===== config.mk =====
export PLATFORM = ihp-sg13g2
export DESIGN_NAME = button_conditioner
export DESIGN_NICKNAME = d
export VERILOG_FILES = /design/src/rtl/button_conditioner_pkg.sv /design/src/rtl/button_conditioner_channel.sv /design/src/rtl/button_conditioner.sv
export SDC_FILE = /design/constraint.sdc
export NUM_CORES = 1
export LEC_CHECK = 0
export BUFFER_PORTS_ARGS = -buffer_cell sg13g2_buf_2
export CORE_ASPECT_RATIO = 0.9
export CORE_UTILIZATION = 55
export CTS_BUF_LIST = sg13g2_buf_2 sg13g2_buf_4 sg13g2_buf_8
export DETAILED_ROUTE_END_ITERATION = 6
export PLACE_DENSITY = 0.77
export SETUP_SLACK_MARGIN = 0.5
export SLEW_MARGIN = 15
export SYNTH_ARGS = -nofsm -noshare
export SYNTH_HDL_FRONTEND = slang
export SYNTH_SLANG_ARGS = --single-unit

===== constraint.sdc =====
create_clock -name clk -period 1.5 [get_ports clk]
set_input_delay 0.075 -clock clk [delete_from_list [all_inputs] [get_ports clk]]
set_output_delay 0.075 -clock clk [all_outputs]
set_load 0.05 [all_outputs]

===== src/rtl/button_conditioner_pkg.sv =====
`default_nettype none
// ============================================================================
//  Module      : button_conditioner_pkg
//  Description : Shared types and constants for the push-button front-end:
//                per-channel FSM encoding, default timing values and the
//                counter-width helper.
//  Revision    : 1.0 - initial release
// ============================================================================
package button_conditioner_pkg;

    // Per-channel debounce state
    typedef enum logic [1:0] {
        BTN_RELEASED    = 2'd0,
        BTN_ARM_PRESS   = 2'd1,
        BTN_HELD        = 2'd2,
        BTN_ARM_RELEASE = 2'd3
    } btn_state_t;

    // Defaults for a 50 MHz board clock
    localparam int C_N_BTN_DEFAULT        = 4;
    localparam int C_DEBOUNCE_DEFAULT     = 1_000_000;   // 20 ms
    localparam int C_REPEAT_DELAY_DEFAULT = 25_000_000;  // 500 ms
    localparam int C_REPEAT_RATE_DEFAULT  = 5_000_000;   // 100 ms

    // Bits needed to hold 0..max_val; never less than one bit
    function automatic int cnt_width(input int max_val);
        return (max_val < 1) ? 1 : $clog2(max_val + 1);
    endfunction

endpackage
`default_nettype wire


===== src/rtl/button_conditioner_channel.sv =====
`default_nettype none
// ============================================================================
//  Module      : button_conditioner_channel
//  Description : One button: 2-FF synchroniser, debounce FSM and auto-repeat
//                timer. Produces a clean level plus press/release/repeat
//                single-cycle strobes, all registered.
//  Revision    : 1.0 - initial release
// ============================================================================
module button_conditioner_channel
    import button_conditioner_pkg::*;
#(
    parameter int DEBOUNCE_CYCLES = C_DEBOUNCE_DEFAULT,
    parameter int REPEAT_DELAY    = C_REPEAT_DELAY_DEFAULT,
    parameter int REPEAT_RATE     = C_REPEAT_RATE_DEFAULT
) (
    input  logic clk,
    input  logic rst_n,
    input  logic btn_raw_n,
    output logic btn_level,
    output logic btn_press,
    output logic btn_release,
    output logic btn_repeat
);

    localparam int DW = cnt_width(DEBOUNCE_CYCLES);
    localparam int RW = cnt_width(REPEAT_DELAY);

    localparam logic [DW-1:0] c_dcnt_one  = DW'(1);
    localparam logic [DW-1:0] c_dcnt_last = DW'(DEBOUNCE_CYCLES - 1);
    localparam logic [RW-1:0] c_rcnt_one  = RW'(1);
    localparam logic [RW-1:0] c_rcnt_last = RW'((REPEAT_DELAY > 0) ? REPEAT_DELAY - 1 : 0);
    // After a tick, restart far enough along that the next tick is REPEAT_RATE
    // cycles away; a rate longer than the delay degrades to the delay.
    localparam logic [RW-1:0] c_rcnt_reload =
        RW'((REPEAT_DELAY > REPEAT_RATE) ? REPEAT_DELAY - REPEAT_RATE : 0);
    localparam bit c_repeat_en = (REPEAT_DELAY > 0);
    localparam bit c_deb_one   = (DEBOUNCE_CYCLES == 1);

    logic          r_sync1;
    logic          r_sync2;
    logic          w_pressed;
    btn_state_t    r_state;
    logic [DW-1:0] r_dcnt;
    logic [RW-1:0] r_rcnt;
    logic          r_level;
    logic          r_press;
    logic          r_release;
    logic          r_repeat;

    // Two-flop synchroniser; resets to the released (high) pin level
    always_ff @(posedge clk or negedge rst_n) begin
        if (!rst_n) begin
            r_sync1 <= 1'b1;
            r_sync2 <= 1'b1;
        end else begin
            r_sync1 <= btn_raw_n;
            r_sync2 <= r_sync1;
        end
    end

    assign w_pressed = ~r_sync2;

    // Debounce FSM with repeat timer; strobes default low every cycle
    always_ff @(posedge clk or negedge rst_n) begin
        if (!rst_n) begin
            r_state   <= BTN_RELEASED;
            r_dcnt    <= '0;
            r_rcnt    <= '0;
            r_level   <= 1'b0;
            r_press   <= 1'b0;
            r_release <= 1'b0;
            r_repeat  <= 1'b0;
        end else begin
            r_press   <= 1'b0;
            r_release <= 1'b0;
            r_repeat  <= 1'b0;
            case (r_state)
                BTN_RELEASED: begin
                    if (w_pressed) begin
                        if (c_deb_one) begin
                            r_state <= BTN_HELD;
                            r_press <= 1'b1;
                            r_level <= 1'b1;
                            r_rcnt  <= '0;
                        end else begin
                            r_state <= BTN_ARM_PRESS;
                            r_dcnt  <= c_dcnt_one;
                        end
                    end
                end
                BTN_ARM_PRESS: begin
                    if (!w_pressed) begin
                        r_state <= BTN_RELEASED;
                        r_dcnt  <= '0;
                    end else if (r_dcnt == c_dcnt_last) begin
                        r_state <= BTN_HELD;
                        r_press <= 1'b1;
                        r_level <= 1'b1;
                        r_rcnt  <= '0;
                        r_dcnt  <= '0;
                    end else begin
                        r_dcnt <= r_dcnt + c_dcnt_one;
                    end
                end
                BTN_HELD: begin
                    if (!w_pressed) begin
                        if (c_deb_one) begin
                            r_state   <= BTN_RELEASED;
                            r_release <= 1'b1;
                            r_level   <= 1'b0;
                        end else begin
                            r_state <= BTN_ARM_RELEASE;
                            r_dcnt  <= c_dcnt_one;
                        end
                    end else if (c_repeat_en) begin
                        if (r_rcnt == c_rcnt_last) begin
                            r_repeat <= 1'b1;
                            r_rcnt   <= c_rcnt_reload;
                        end else begin
                            r_rcnt <= r_rcnt + c_rcnt_one;
                        end
                    end
                end
                BTN_ARM_RELEASE: begin
                    // Repeat timer holds its value here so a rejected bounce resumes it
                    if (w_pressed) begin
                        r_state <= BTN_HELD;
                        r_dcnt  <= '0;
                    end else if (r_dcnt == c_dcnt_last) begin
                        r_state   <= BTN_RELEASED;
                        r_release <= 1'b1;
                        r_level   <= 1'b0;
                        r_dcnt    <= '0;
                    end else begin
                        r_dcnt <= r_dcnt + c_dcnt_one;
                    end
                end
                default: begin
                    r_state <= BTN_RELEASED;
                end
            endcase
        end
    end

    assign btn_level   = r_level;
    assign btn_press   = r_press;
    assign btn_release = r_release;
    assign btn_repeat  = r_repeat;

endmodule
`default_nettype wire


===== src/rtl/button_conditioner.sv =====
`default_nettype none
// ============================================================================
//  Module      : button_conditioner
//  Description : Push-button front-end. Instances one independent
//                conditioning channel per button and packs their outputs.
//  Revision    : 1.0 - initial release
// ============================================================================
module button_conditioner
    import button_conditioner_pkg::*;
#(
    parameter int N_BTN           = C_N_BTN_DEFAULT,
    parameter int DEBOUNCE_CYCLES = C_DEBOUNCE_DEFAULT,
    parameter int REPEAT_DELAY    = C_REPEAT_DELAY_DEFAULT,
    parameter int REPEAT_RATE     = C_REPEAT_RATE_DEFAULT
) (
    input  logic             clk,
    input  logic             rst_n,
    input  logic [N_BTN-1:0] btn_raw_n,
    output logic [N_BTN-1:0] btn_level,
    output logic [N_BTN-1:0] btn_press,
    output logic [N_BTN-1:0] btn_release,
    output logic [N_BTN-1:0] btn_repeat
);

    generate
        for (genvar g = 0; g < N_BTN; g++) begin : g_chan
            button_conditioner_channel #(
                .DEBOUNCE_CYCLES (DEBOUNCE_CYCLES),
                .REPEAT_DELAY    (REPEAT_DELAY),
                .REPEAT_RATE     (REPEAT_RATE)
            ) u_chan (
                .clk         (clk),
                .rst_n       (rst_n),
                .btn_raw_n   (btn_raw_n[g]),
                .btn_level   (btn_level[g]),
                .btn_press   (btn_press[g]),
                .btn_release (btn_release[g]),
                .btn_repeat  (btn_repeat[g])
            );
        end
    endgenerate

endmodule
`default_nettype wire


==> reports/results.ini, run 1 <==
[outcome]
status = finished, final reports clean

[route]
wl_metal4_um = 2180
wl_metal3_um = 17400
drt-total-wl_um = 43100
vias = 11400
drt_first_iter_violations = 770
route.detailed.drc = 0
wl_per_cell_um = 24.4
drtAntennaViolNets = 0
metal2Wirelength_um = 23500
vias_per_cell = 6.46
first_pass_iters = 5

[power_and_ir_drop]
combinationalPowerShare = 0.034
power.density_mw_per_mm2 = 406
intPower_w = 0.00948
ir_worst_vdd_uv = 6940
power.leakage_nw = 901
switching_share = 0.147
total_power_w = 0.0111
power_frac_clock = 0.270
power_frac_seq = 0.695
net-switching-power_w = 0.00163

[final_layout]
antenna_cells = 0
finalNetCount = 1770
areaGrowthSynthToFinish_pct = 26.3
drive_gt1_frac = 0.298
post-route-cell-area_mm2 = 0.0274
nFillCells = 1697

[timing]
fin_crit_ns = 1.30
relSlewSlack = 0.901
drv_fanout = 0
rsz0062_at_grt = yes
fmax_mhz = 768
final_max_slew_viol_count = 0
post-route-period-util = 0.869
worstMarginPinSlew_ns = 0.249
tns_ns = 0
skew_ns = 0.00998
finalSetupViolations = 0
hold_viol_final = 0

[global_route]
grt_pass1_vias = 11000
grt_pass1_wl_um = 67200
use_metal4 = 0.000233
busiest_layer = Metal2
grt_overflow = 0
grt_antenna_before_repair = 0
track_usage = 0.0972
use_metal3 = 0.148
metal2_usage = 0.249
grt_max_degree = 9

[yosys]
synthDistinctLibCells = 32
synth_top_flop_cell = dfrbpq_1
synth_xor_area_frac = 0.0589
muxShareOfSynthArea = 0.00251
postSynthAreaPerCell_um2 = 15.4
synth_comb_area_leader = simple AND/OR/NAND/NOR gates
synth_seq_cells = 212
netlist_instances = 1410
syn-cell-area_mm2 = 0.0217
synth-compound-area-share = 0.0922
synthSimpleGateAreaFrac = 0.294
syn-num-nets = 1416
synth_seq_area_share = 0.479
yosys_warnings = 1

[worst_setup_path]
crit_arrival_ns = 1.46
r2r_start = g_chan[3].u_chan.r_dcnt[17]
path_class = flop to flop
rr_worst_depth = 6
required_ns = 1.65
start_kind = flop
worstPathMaxFanout = 8
rrSetupSlack_ns = 0.20
end_kind = flop
r2r-end = g_chan[3].u_chan.btn_level

[floorplanning]
io_pins = 22
row_count = 49
n_tap_cell = 0
die_area_mm2 = 0.0546
die_y_um = 223
core_area_mm2 = 0.0387
start_util = 0.561
die_w_um = 244

[min_path]
hold_class = input port to asynchronous set/reset pin

[clock_network]
root_buffer = buf_8
insertion_delay_ns = 0.27
clock_sinks = 212
clk_pin_slew_ns = 0.03
clockBufferDepth = 3
cts_tree = done
h-tree-depth = 2
numCtsBuffers = 32

[placed_design]
io_buffers = 21
dp_hpwl_um = 25800
place_area_mm2 = 0.0223
gp_congestion = 0.455

[job]
maxCapViolations = 0

==> through the flow <==
step / util / setup WS, ns / instances / hold slack (ns)
floorplan: - / 0.102 / 1410 / 0.126
global placement: 0.577 / 0.129 / 1424 / 0.185
detailed placement: 0.577 / 0.0420 / 1424 / 0.186
CTS: 0.674 / 0.260 / 1674 / 0.0697
global route: 0.708 / 0.133 / 1764 / 0.0613
finish: 0.708 / 0.197 / 1764 / 0.0864
==> worst max-delay path, stage by stage, from the launching register on <==
cell	delay [ns]
dfrbpq_2	0.19
nand4_1	0.16
nor4_2	0.17
nand4_1	0.21
nor3_2	0.24
buf_8	0.15
a21o_1	0.07
==> power by group through the flow <==
stage	Sequential (W)	Clock [W]	Combinational, W
2_1_floorplan	0.00778	0	0.000181
3_3_place_gp	0.00779	0	0.000258
3_5_place_dp	0.00779	0	0.000267
4_1_cts	0.00772	0.00304	0.000341
5_1_grt	0.00772	0.00324	0.000419
6_report	0.00773	0.00300	0.000383
==> kinds of logic (layout without fill, tap and decap cells) <==
| logic type | after synthesis | in the layout |
|---|---|---|
| DFF | 212 | 212 |
| buffers and inverters | 228 | 582 |
| muxes | 3 | 3 |
| xor gates and xnor gates | 88 | 88 |
| AOI/OAI and AO/OA | 206 | 206 |
| and+or+nand+nor | 673 | 673 |
==> cells in the mapped netlist, drive strengths merged (6+ instances only) <==
library cell	instances	share of area
a21o	16	0.0094
a21oi	63	0.026
a221oi	7	0.0047
a22oi	19	0.0095
and2	31	0.013
and3	14	0.0082
and4	27	0.018
buf	155	0.055
dfrbpq	212	0.48
inv	73	0.018
nand2	87	0.029
nand2b	17	0.0071
nand3	109	0.046
nand3b	20	0.012
nand4	93	0.047
nor2	145	0.049
nor2b	13	0.0054
nor3	36	0.016
nor4	47	0.026
o21ai	101	0.042
or2	14	0.0059
or3	6	0.0035
or4	14	0.0094
xnor2	36	0.024
xor2	52	0.035
==> per-layer routing <==
layer | vias up | share of wire
Metal4 | 0 | 0.051
Metal1 | 5771 | -
Metal2 | 5211 | 0.55
Metal5 | - | 0
Metal3 | 419 | 0.40
==> state kept, by name (all words and copies together) (netlist names) <==
register,count
g_chan.u_chan.r_rcnt,100
g_chan.u_chan.r_dcnt,80
g_chan.u_chan.r_state,8
g_chan.u_chan.btn_level,4
g_chan.u_chan.btn_press,4
g_chan.u_chan.btn_release,4
g_chan.u_chan.btn_repeat,4
g_chan.u_chan.r_sync1,4
g_chan.u_chan.r_sync2,4
==> cell type report <==
type                       count  area, um^2  area share
timing repair buffer         475        4800       0.175
multi-input combinational    970       10800       0.394
clock buffer                  33         778      0.0284
sequential                   212       10600       0.386
clock inverter                 1        10.9    0.000397
inverter                      73         414      0.0151
==> cells in the final DEF (no fill, tap or decap), types with 15 or more instances in the layout <==
cell	netlist	layout
inv_1	73	70
and2_1	31	27
dfrbpq_2	0	106
nand2b_1	17	15
nor2_2	1	77
a21o_1	16	16
and4_1	27	21
nor3_2	2	20
nand2_1	87	67
a21oi_2	0	33
nand2_2	0	20
a22oi_1	19	19
dfrbpq_1	212	106
nand4_1	93	93
a21oi_1	63	30
nand3b_1	20	20
buf_2	8	98
buf_8	3	82
nor2_1	144	68
nor3_1	34	16
buf_1	143	298
o21ai_1	101	101
nor4_2	4	41
buf_4	1	21
nand3_1	109	109
xnor2_1	36	36
xor2_1	52	52
==> how the worst max path moves through the flow <==
stage,start,endpoint,cells after the start
2_1_floorplan,g_chan[3].u_chan.r_dcnt[1],g_chan[3].u_chan.r_rcnt[9],8
3_3_place_gp,g_chan[0].u_chan.r_sync2,g_chan[0].u_chan.r_dcnt[19],5
3_5_place_dp,g_chan[0].u_chan.r_dcnt[16],g_chan[0].u_chan.r_rcnt[6],5
4_1_cts,g_chan[3].u_chan.r_rcnt[0],g_chan[3].u_chan.r_rcnt[17],7
5_1_grt,g_chan[3].u_chan.r_dcnt[17],g_chan[3].u_chan.btn_level,6
6_report,g_chan[3].u_chan.r_dcnt[17],g_chan[3].u_chan.btn_level,6
==> repair_timing <==
action,CTS,global route
hold endpoints to repair,4,0
gates resized for setup,305,107
setup endpoints to repair,199,199
hold buffers,4,0
setup buffers,212,90
pin swaps,184,139
Power figures use the tool's default switching activity.
==> run 2: changes to the inputs <==
--- a/config.mk
+++ b/config.mk
@@ -11,7 +11,7 @@
 export CTS_BUF_LIST = sg13g2_buf_2 sg13g2_buf_4 sg13g2_buf_8
 export DETAILED_ROUTE_END_ITERATION = 6
 export PLACE_DENSITY = 0.77
-export SETUP_SLACK_MARGIN = 0.5
+export SETUP_SLACK_MARGIN = 0.1
 export SLEW_MARGIN = 15
 export SYNTH_ARGS = -nofsm -noshare
 export SYNTH_HDL_FRONTEND = slang
==> run 2 against run 1 <==
Against the previous run: critical path depth fell by 1; non-clock buffer count down 251; final area fell by 15%; global-route usage decreased by 1.2 points; critical path type unchanged; sequential power about the same; combinational power is 26% lower.
==> reports/results.ini, run 2 (same netlist as run 1, synthesis figures left out) <==
[final_layout]
drive_gt1_frac = 0.0740
largest_register_ffs = 100
finalNetCount = 1519
final_common_cell = dfrbpq_1
top_register = g_chan.u_chan.r_rcnt
areaGrowthSynthToFinish_pct = 7.31
layout_common_cells = dfrbpq_1 (210), buf_1 (168), nor2_1 (141)
top_regs = g_chan.u_chan.r_rcnt: 100 flops, g_chan.u_chan.r_dcnt: 80 flops, g_chan.u_chan.r_state: 8 flops
antenna_cells = 0

[power_and_ir_drop]
power_frac_clock = 0.277
power_frac_seq = 0.698
combinationalPowerShare = 0.026
switching_share = 0.146
power.density_mw_per_mm2 = 475
intPower_w = 0.00944
net-switching-power_w = 0.00161
ir_worst_vdd_uv = 9050
power.leakage_nw = 1060

[placed_design]
dp_hpwl_um = 26400
gp_congestion = 0.456
io_buffers = 21
pre_cts_slack_ns = 0.0695

[floorplanning]
die_y_um = 223
die_w_um = 244
die_area_mm2 = 0.0546
row_count = 49
io_pins = 22
start_util = 0.561
core_area_mm2 = 0.0387
n_tap_cell = 0

[timing]
setup_slack_ns = 0.141
worstMarginPinSlew_ns = 0.346
fin_crit_ns = 1.36
relSlewSlack = 0.862
rsz0062_at_grt = yes
final_max_slew_viol_count = 0
post-route-period-util = 0.906
fmax_mhz = 736
finalSetupViolations = 0
skew_ns = 0.0105
drv_fanout = 0
hold_viol_final = 0
tns_ns = 0

[worst_setup_path]
required_ns = 1.65
r2r_start = g_chan[0].u_chan.r_sync2
end_kind = flop
rr_worst_depth = 5
worstPathMaxFanout = 8
crit_arrival_ns = 1.51
start_kind = flop
path_class = flop to flop
r2r-end = g_chan[0].u_chan.r_dcnt[4]
rrSetupSlack_ns = 0.14

[route]
drtAntennaViolNets = 0
vias = 10100
first_pass_iters = 4
route.detailed.drc = 0
drt_first_iter_violations = 568
vias_per_cell = 6.68
drt-total-wl_um = 35900
wl_per_cell_um = 23.7

[global_route]
grt_pass1_vias = 10000
track_usage = 0.0848
grt_overflow = 0
grt_max_degree = 9
grt_antenna_before_repair = 0
grt_pass1_wl_um = 59000

[clock_network]
numCtsBuffers = 32
clk_pin_slew_ns = 0.03
clockBufferDepth = 3
h-tree-depth = 2
insertion_delay_ns = 0.28
root_buffer = buf_8
clock_sinks = 212
cts_tree = done

[job]
maxCapViolations = 0

[outcome]
status = finished, final reports clean

[min_path]
hold_class = input port to asynchronous set/reset pin

run 2: cell count changes in the layout (fill, tap and decap cells not counted), sizes merged:
cell,previous run,this run
buf,504,254
run 2: final cells by class:
cell class | instances | area (um^2)
repair buffers | 224 | 1830
clock buffers | 34 | 802
fillers | 2028 | 15400
inverters | 73 | 397
flip-flops and latches | 212 | 10400
clock inverters | 1 | 5.44
multi-input cells | 970 | 9840
run 2: how the worst max path moves through the flow:
| stage | endpoint | start | slack, ns | cells after the start |
|---|---|---|---|---|
| 3_3_place_gp | g_chan[0].u_chan.r_rcnt[19] | g_chan[0].u_chan.r_dcnt[3] | 0.14 | 7 |
| 5_1_grt | g_chan[0].u_chan.r_dcnt[4] | g_chan[0].u_chan.r_sync2 | 0.009 | 5 |
| 6_report | g_chan[0].u_chan.r_dcnt[4] | g_chan[0].u_chan.r_sync2 | 0.14 | 5 |
| 3_5_place_dp | g_chan[0].u_chan.r_dcnt[9] | g_chan[0].u_chan.r_dcnt[6] | 0.07 | 6 |
| 2_1_floorplan | g_chan[3].u_chan.r_rcnt[9] | g_chan[3].u_chan.r_dcnt[1] | 0.10 | 8 |
| 4_1_cts | g_chan[2].u_chan.r_rcnt[10] | g_chan[2].u_chan.r_dcnt[11] | 0.1 | 5 |
run 2: metal layers:
metal / track usage / vias to the layer above / routed length [um]
Metal2: 0.206 / 4600 / 18900
Metal5: 0 / - / 22
Metal4: 0.000932 / 5 / 1050
Metal3: 0.137 / 246 / 15900
Metal1: - / 5259 / -
run 2: what timing repair did:
item,CTS,global route
setup buffers,3,25
hold endpoints to repair,4,0
gates resized for setup,4,23
endpoints found under the setup margin,21,125
pin swaps,1,19
gates cloned,0,0
hold buffers,4,0
run 2: power by group through the flow:
stage          Combinational, W  Sequential (W)  Clock (W)
5_1_grt                0.000315         0.00771    0.00327
4_1_cts                0.000280         0.00771    0.00309
6_report               0.000282         0.00771    0.00306
3_5_place_dp           0.000271         0.00779          0
2_1_floorplan          0.000153         0.00778          0
3_3_place_gp           0.000261         0.00779          0
run 2: critical path, stage by stage, from the launching register on:
cell and delay (ns):
dfrbpq_1 0.27, xor2_1 0.21, nor2_1 0.34, buf_1 0.25, a21oi_1 0.07, o21ai_1 0.09
run 2: per-stage QoR:
stage / hold slack, ns / util / std cells / power, W / cell area (um^2)
global placement: 0.185 / 0.569 / 1447 / 0.00805 / 22000
finish: 0.0583 / 0.602 / 1514 / 0.0111 / 23300
global route: 0.0452 / 0.602 / 1514 / 0.0113 / 23300
CTS: 0.0476 / 0.593 / 1489 / 0.0111 / 22900
detailed placement: 0.185 / 0.569 / 1447 / 0.00806 / 22000
floorplan: 0.126 / - / 1410 / 0.00793 / 21700
==> run 3: changes to the inputs <==
--- a/config.mk
+++ b/config.mk
@@ -5,7 +5,7 @@
 export SDC_FILE = /design/constraint.sdc
 export NUM_CORES = 1
 export LEC_CHECK = 0
-export BUFFER_PORTS_ARGS = -buffer_cell sg13g2_buf_2
+export BUFFER_PORTS_ARGS = -buffer_cell sg13g2_buf_4
 export CORE_ASPECT_RATIO = 0.9
 export CORE_UTILIZATION = 55
 export CTS_BUF_LIST = sg13g2_buf_2 sg13g2_buf_4 sg13g2_buf_8
==> run 3 against run 2 <==
Against the previous run: fmax shrank 2.0%; count of clock-buffer cells in the layout shrank 1; flip-flop and latch count is the same; combinational power barely moved; cell count down 1.2%.
==> reports/results.ini, run 3 (same netlist as run 1, synthesis figures left out) <==
[timing]
fin_crit_ns = 1.39
hold_viol_final = 0
fmax_mhz = 721
rsz0062_at_grt = yes
relSlewSlack = 0.842
skew_ns = 0.00671
drv_fanout = 0
finalSetupViolations = 0
final_max_slew_viol_count = 0
post-route-period-util = 0.925
worstMarginPinSlew_ns = 0.397
tns_ns = 0

[route]
route.detailed.drc = 0
first_pass_iters = 5
drt-total-wl_um = 35600
drt_first_iter_violations = 490
vias_per_cell = 6.72
vias = 10100
drtAntennaViolNets = 0
wl_per_cell_um = 23.8

[worst_setup_path]
path_class = flop to flop
crit_arrival_ns = 1.53
end_kind = flop
worstPathMaxFanout = 7
start_kind = flop
required_ns = 1.65
rr_worst_depth = 6

[job]
maxCapViolations = 0

[floorplanning]
row_count = 49
io_pins = 22
die_y_um = 223
die_area_mm2 = 0.0546
die_w_um = 244
core_area_mm2 = 0.0387
n_tap_cell = 0
start_util = 0.561

[placed_design]
io_buffers = 21
gp_congestion = 0.453
dp_hpwl_um = 26200

[global_route]
track_usage = 0.0848
grt_pass1_vias = 9925
grt_antenna_before_repair = 0
grt_max_degree = 9
grt_overflow = 0
grt_pass1_wl_um = 59300

[final_layout]
finalNetCount = 1502
nFillCells = 1988
utilization = 0.601
regArea_mm2 = 0.0104
final_common_cell = dfrbpq_1
largest_register_ffs = 100
top_regs = g_chan.u_chan.r_rcnt: 100 flops, g_chan.u_chan.r_dcnt: 80 flops, g_chan.u_chan.r_state: 8 flops
multi_input_comb_area_mm2 = 0.00986
antenna_cells = 0
layout_common_cells = dfrbpq_1 (212), nor2_1 (140), buf_1 (140)
areaGrowthSynthToFinish_pct = 7.28
drive_gt1_frac = 0.0836
top_register = g_chan.u_chan.r_rcnt

[min_path]
hold_class = input port to asynchronous set/reset pin

[power_and_ir_drop]
ir_worst_vdd_uv = 11000
power.leakage_nw = 1080
power.density_mw_per_mm2 = 473

[clock_network]
clockBufferDepth = 3
cts_tree = done
h-tree-depth = 2
insertion_delay_ns = 0.27
clk_pin_slew_ns = 0.03
root_buffer = buf_8
clock_sinks = 212
numCtsBuffers = 32

[outcome]
status = finished, final reports clean

[run 3: cell types whose count changed in the layout (fill, tap and decap cells not counted), moves of 2 or more]
cell,change
buf_1,-28
dfrbpq_2,-2
buf_2,-8
dfrbpq_1,+2
buf_4,+19
[run 3: final cells by class]
| cell class | count | area share |
|---|---|---|
| flip-flops and latches | 212 | 0.447 |
| multi-input cells | 970 | 0.424 |
| repair buffers | 207 | 0.0786 |
| clock buffers | 33 | 0.0335 |
| inverters | 73 | 0.0171 |
| clock inverters | 1 | 0.000468 |
[run 3: timing repair]
action,4_1_cts,5_1_grt
endpoints found under the hold margin,4,0
hold buffers,4,0
endpoints found under the setup margin,0,106
resized for setup,0,36
setup buffers,0,15
[run 3: power breakdown]
group / internal, W / total (W) / switching [W]
Sequential: 0.00768 / 0.00772 / 0.0000350
Clock: 0.00163 / 0.00301 / 0.00139
Combinational: 0.0000904 / 0.000280 / 0.000189
Total: 0.00940 / 0.0110 / 0.00161
[run 3: stage by stage]
step | area, um^2 | std cells | setup slack, ns | power, W | hold WS, ns
2_1_floorplan | 21700 | 1410 | 0.101 | 0.00793 | 0.126
3_3_place_gp | 22100 | 1443 | 0.155 | 0.00805 | 0.185
3_5_place_dp | 22100 | 1443 | 0.107 | 0.00806 | 0.184
4_1_cts | 22900 | 1481 | 0.107 | 0.0110 | 0.0196
5_1_grt | 23300 | 1496 | 0.0116 | 0.0113 | 0.00959
6_report | 23300 | 1496 | 0.113 | 0.0110 | 0.0398
[run 3: final timing paths]
check                                              end  slack, ns                        from
max                        g_chan[0].u_chan.r_dcnt[17]       0.11  g_chan[0].u_chan.r_dcnt[1]
min                        g_chan[1].u_chan.r_state[1]       0.04                       rst_n
max reg2reg                g_chan[0].u_chan.r_dcnt[17]       0.11  g_chan[0].u_chan.r_dcnt[1]
min reg2reg                   g_chan[1].u_chan.r_sync2       0.19    g_chan[1].u_chan.r_sync1
max in group asynchronous   g_chan[2].u_chan.r_rcnt[2]       0.92                       rst_n
min in group clk              g_chan[1].u_chan.r_sync2       0.19    g_chan[1].u_chan.r_sync1
[run 3: critical path: stages (launching register included)]
cell and delay (ns):
dfrbpq_1 0.24, nand4_1 0.20, buf_2 0.18, or4_1 0.26, nor4_1 0.20, xnor2_1 0.14, nor2_1 0.05
[run 3: routing by layer]
metal   track usage  wire [um]  up-vias
Metal1            -          -     5214
Metal2        0.210      19100     4631
Metal3        0.134      15600      208
Metal4      0.00109        922        0
Metal5            0          0        -
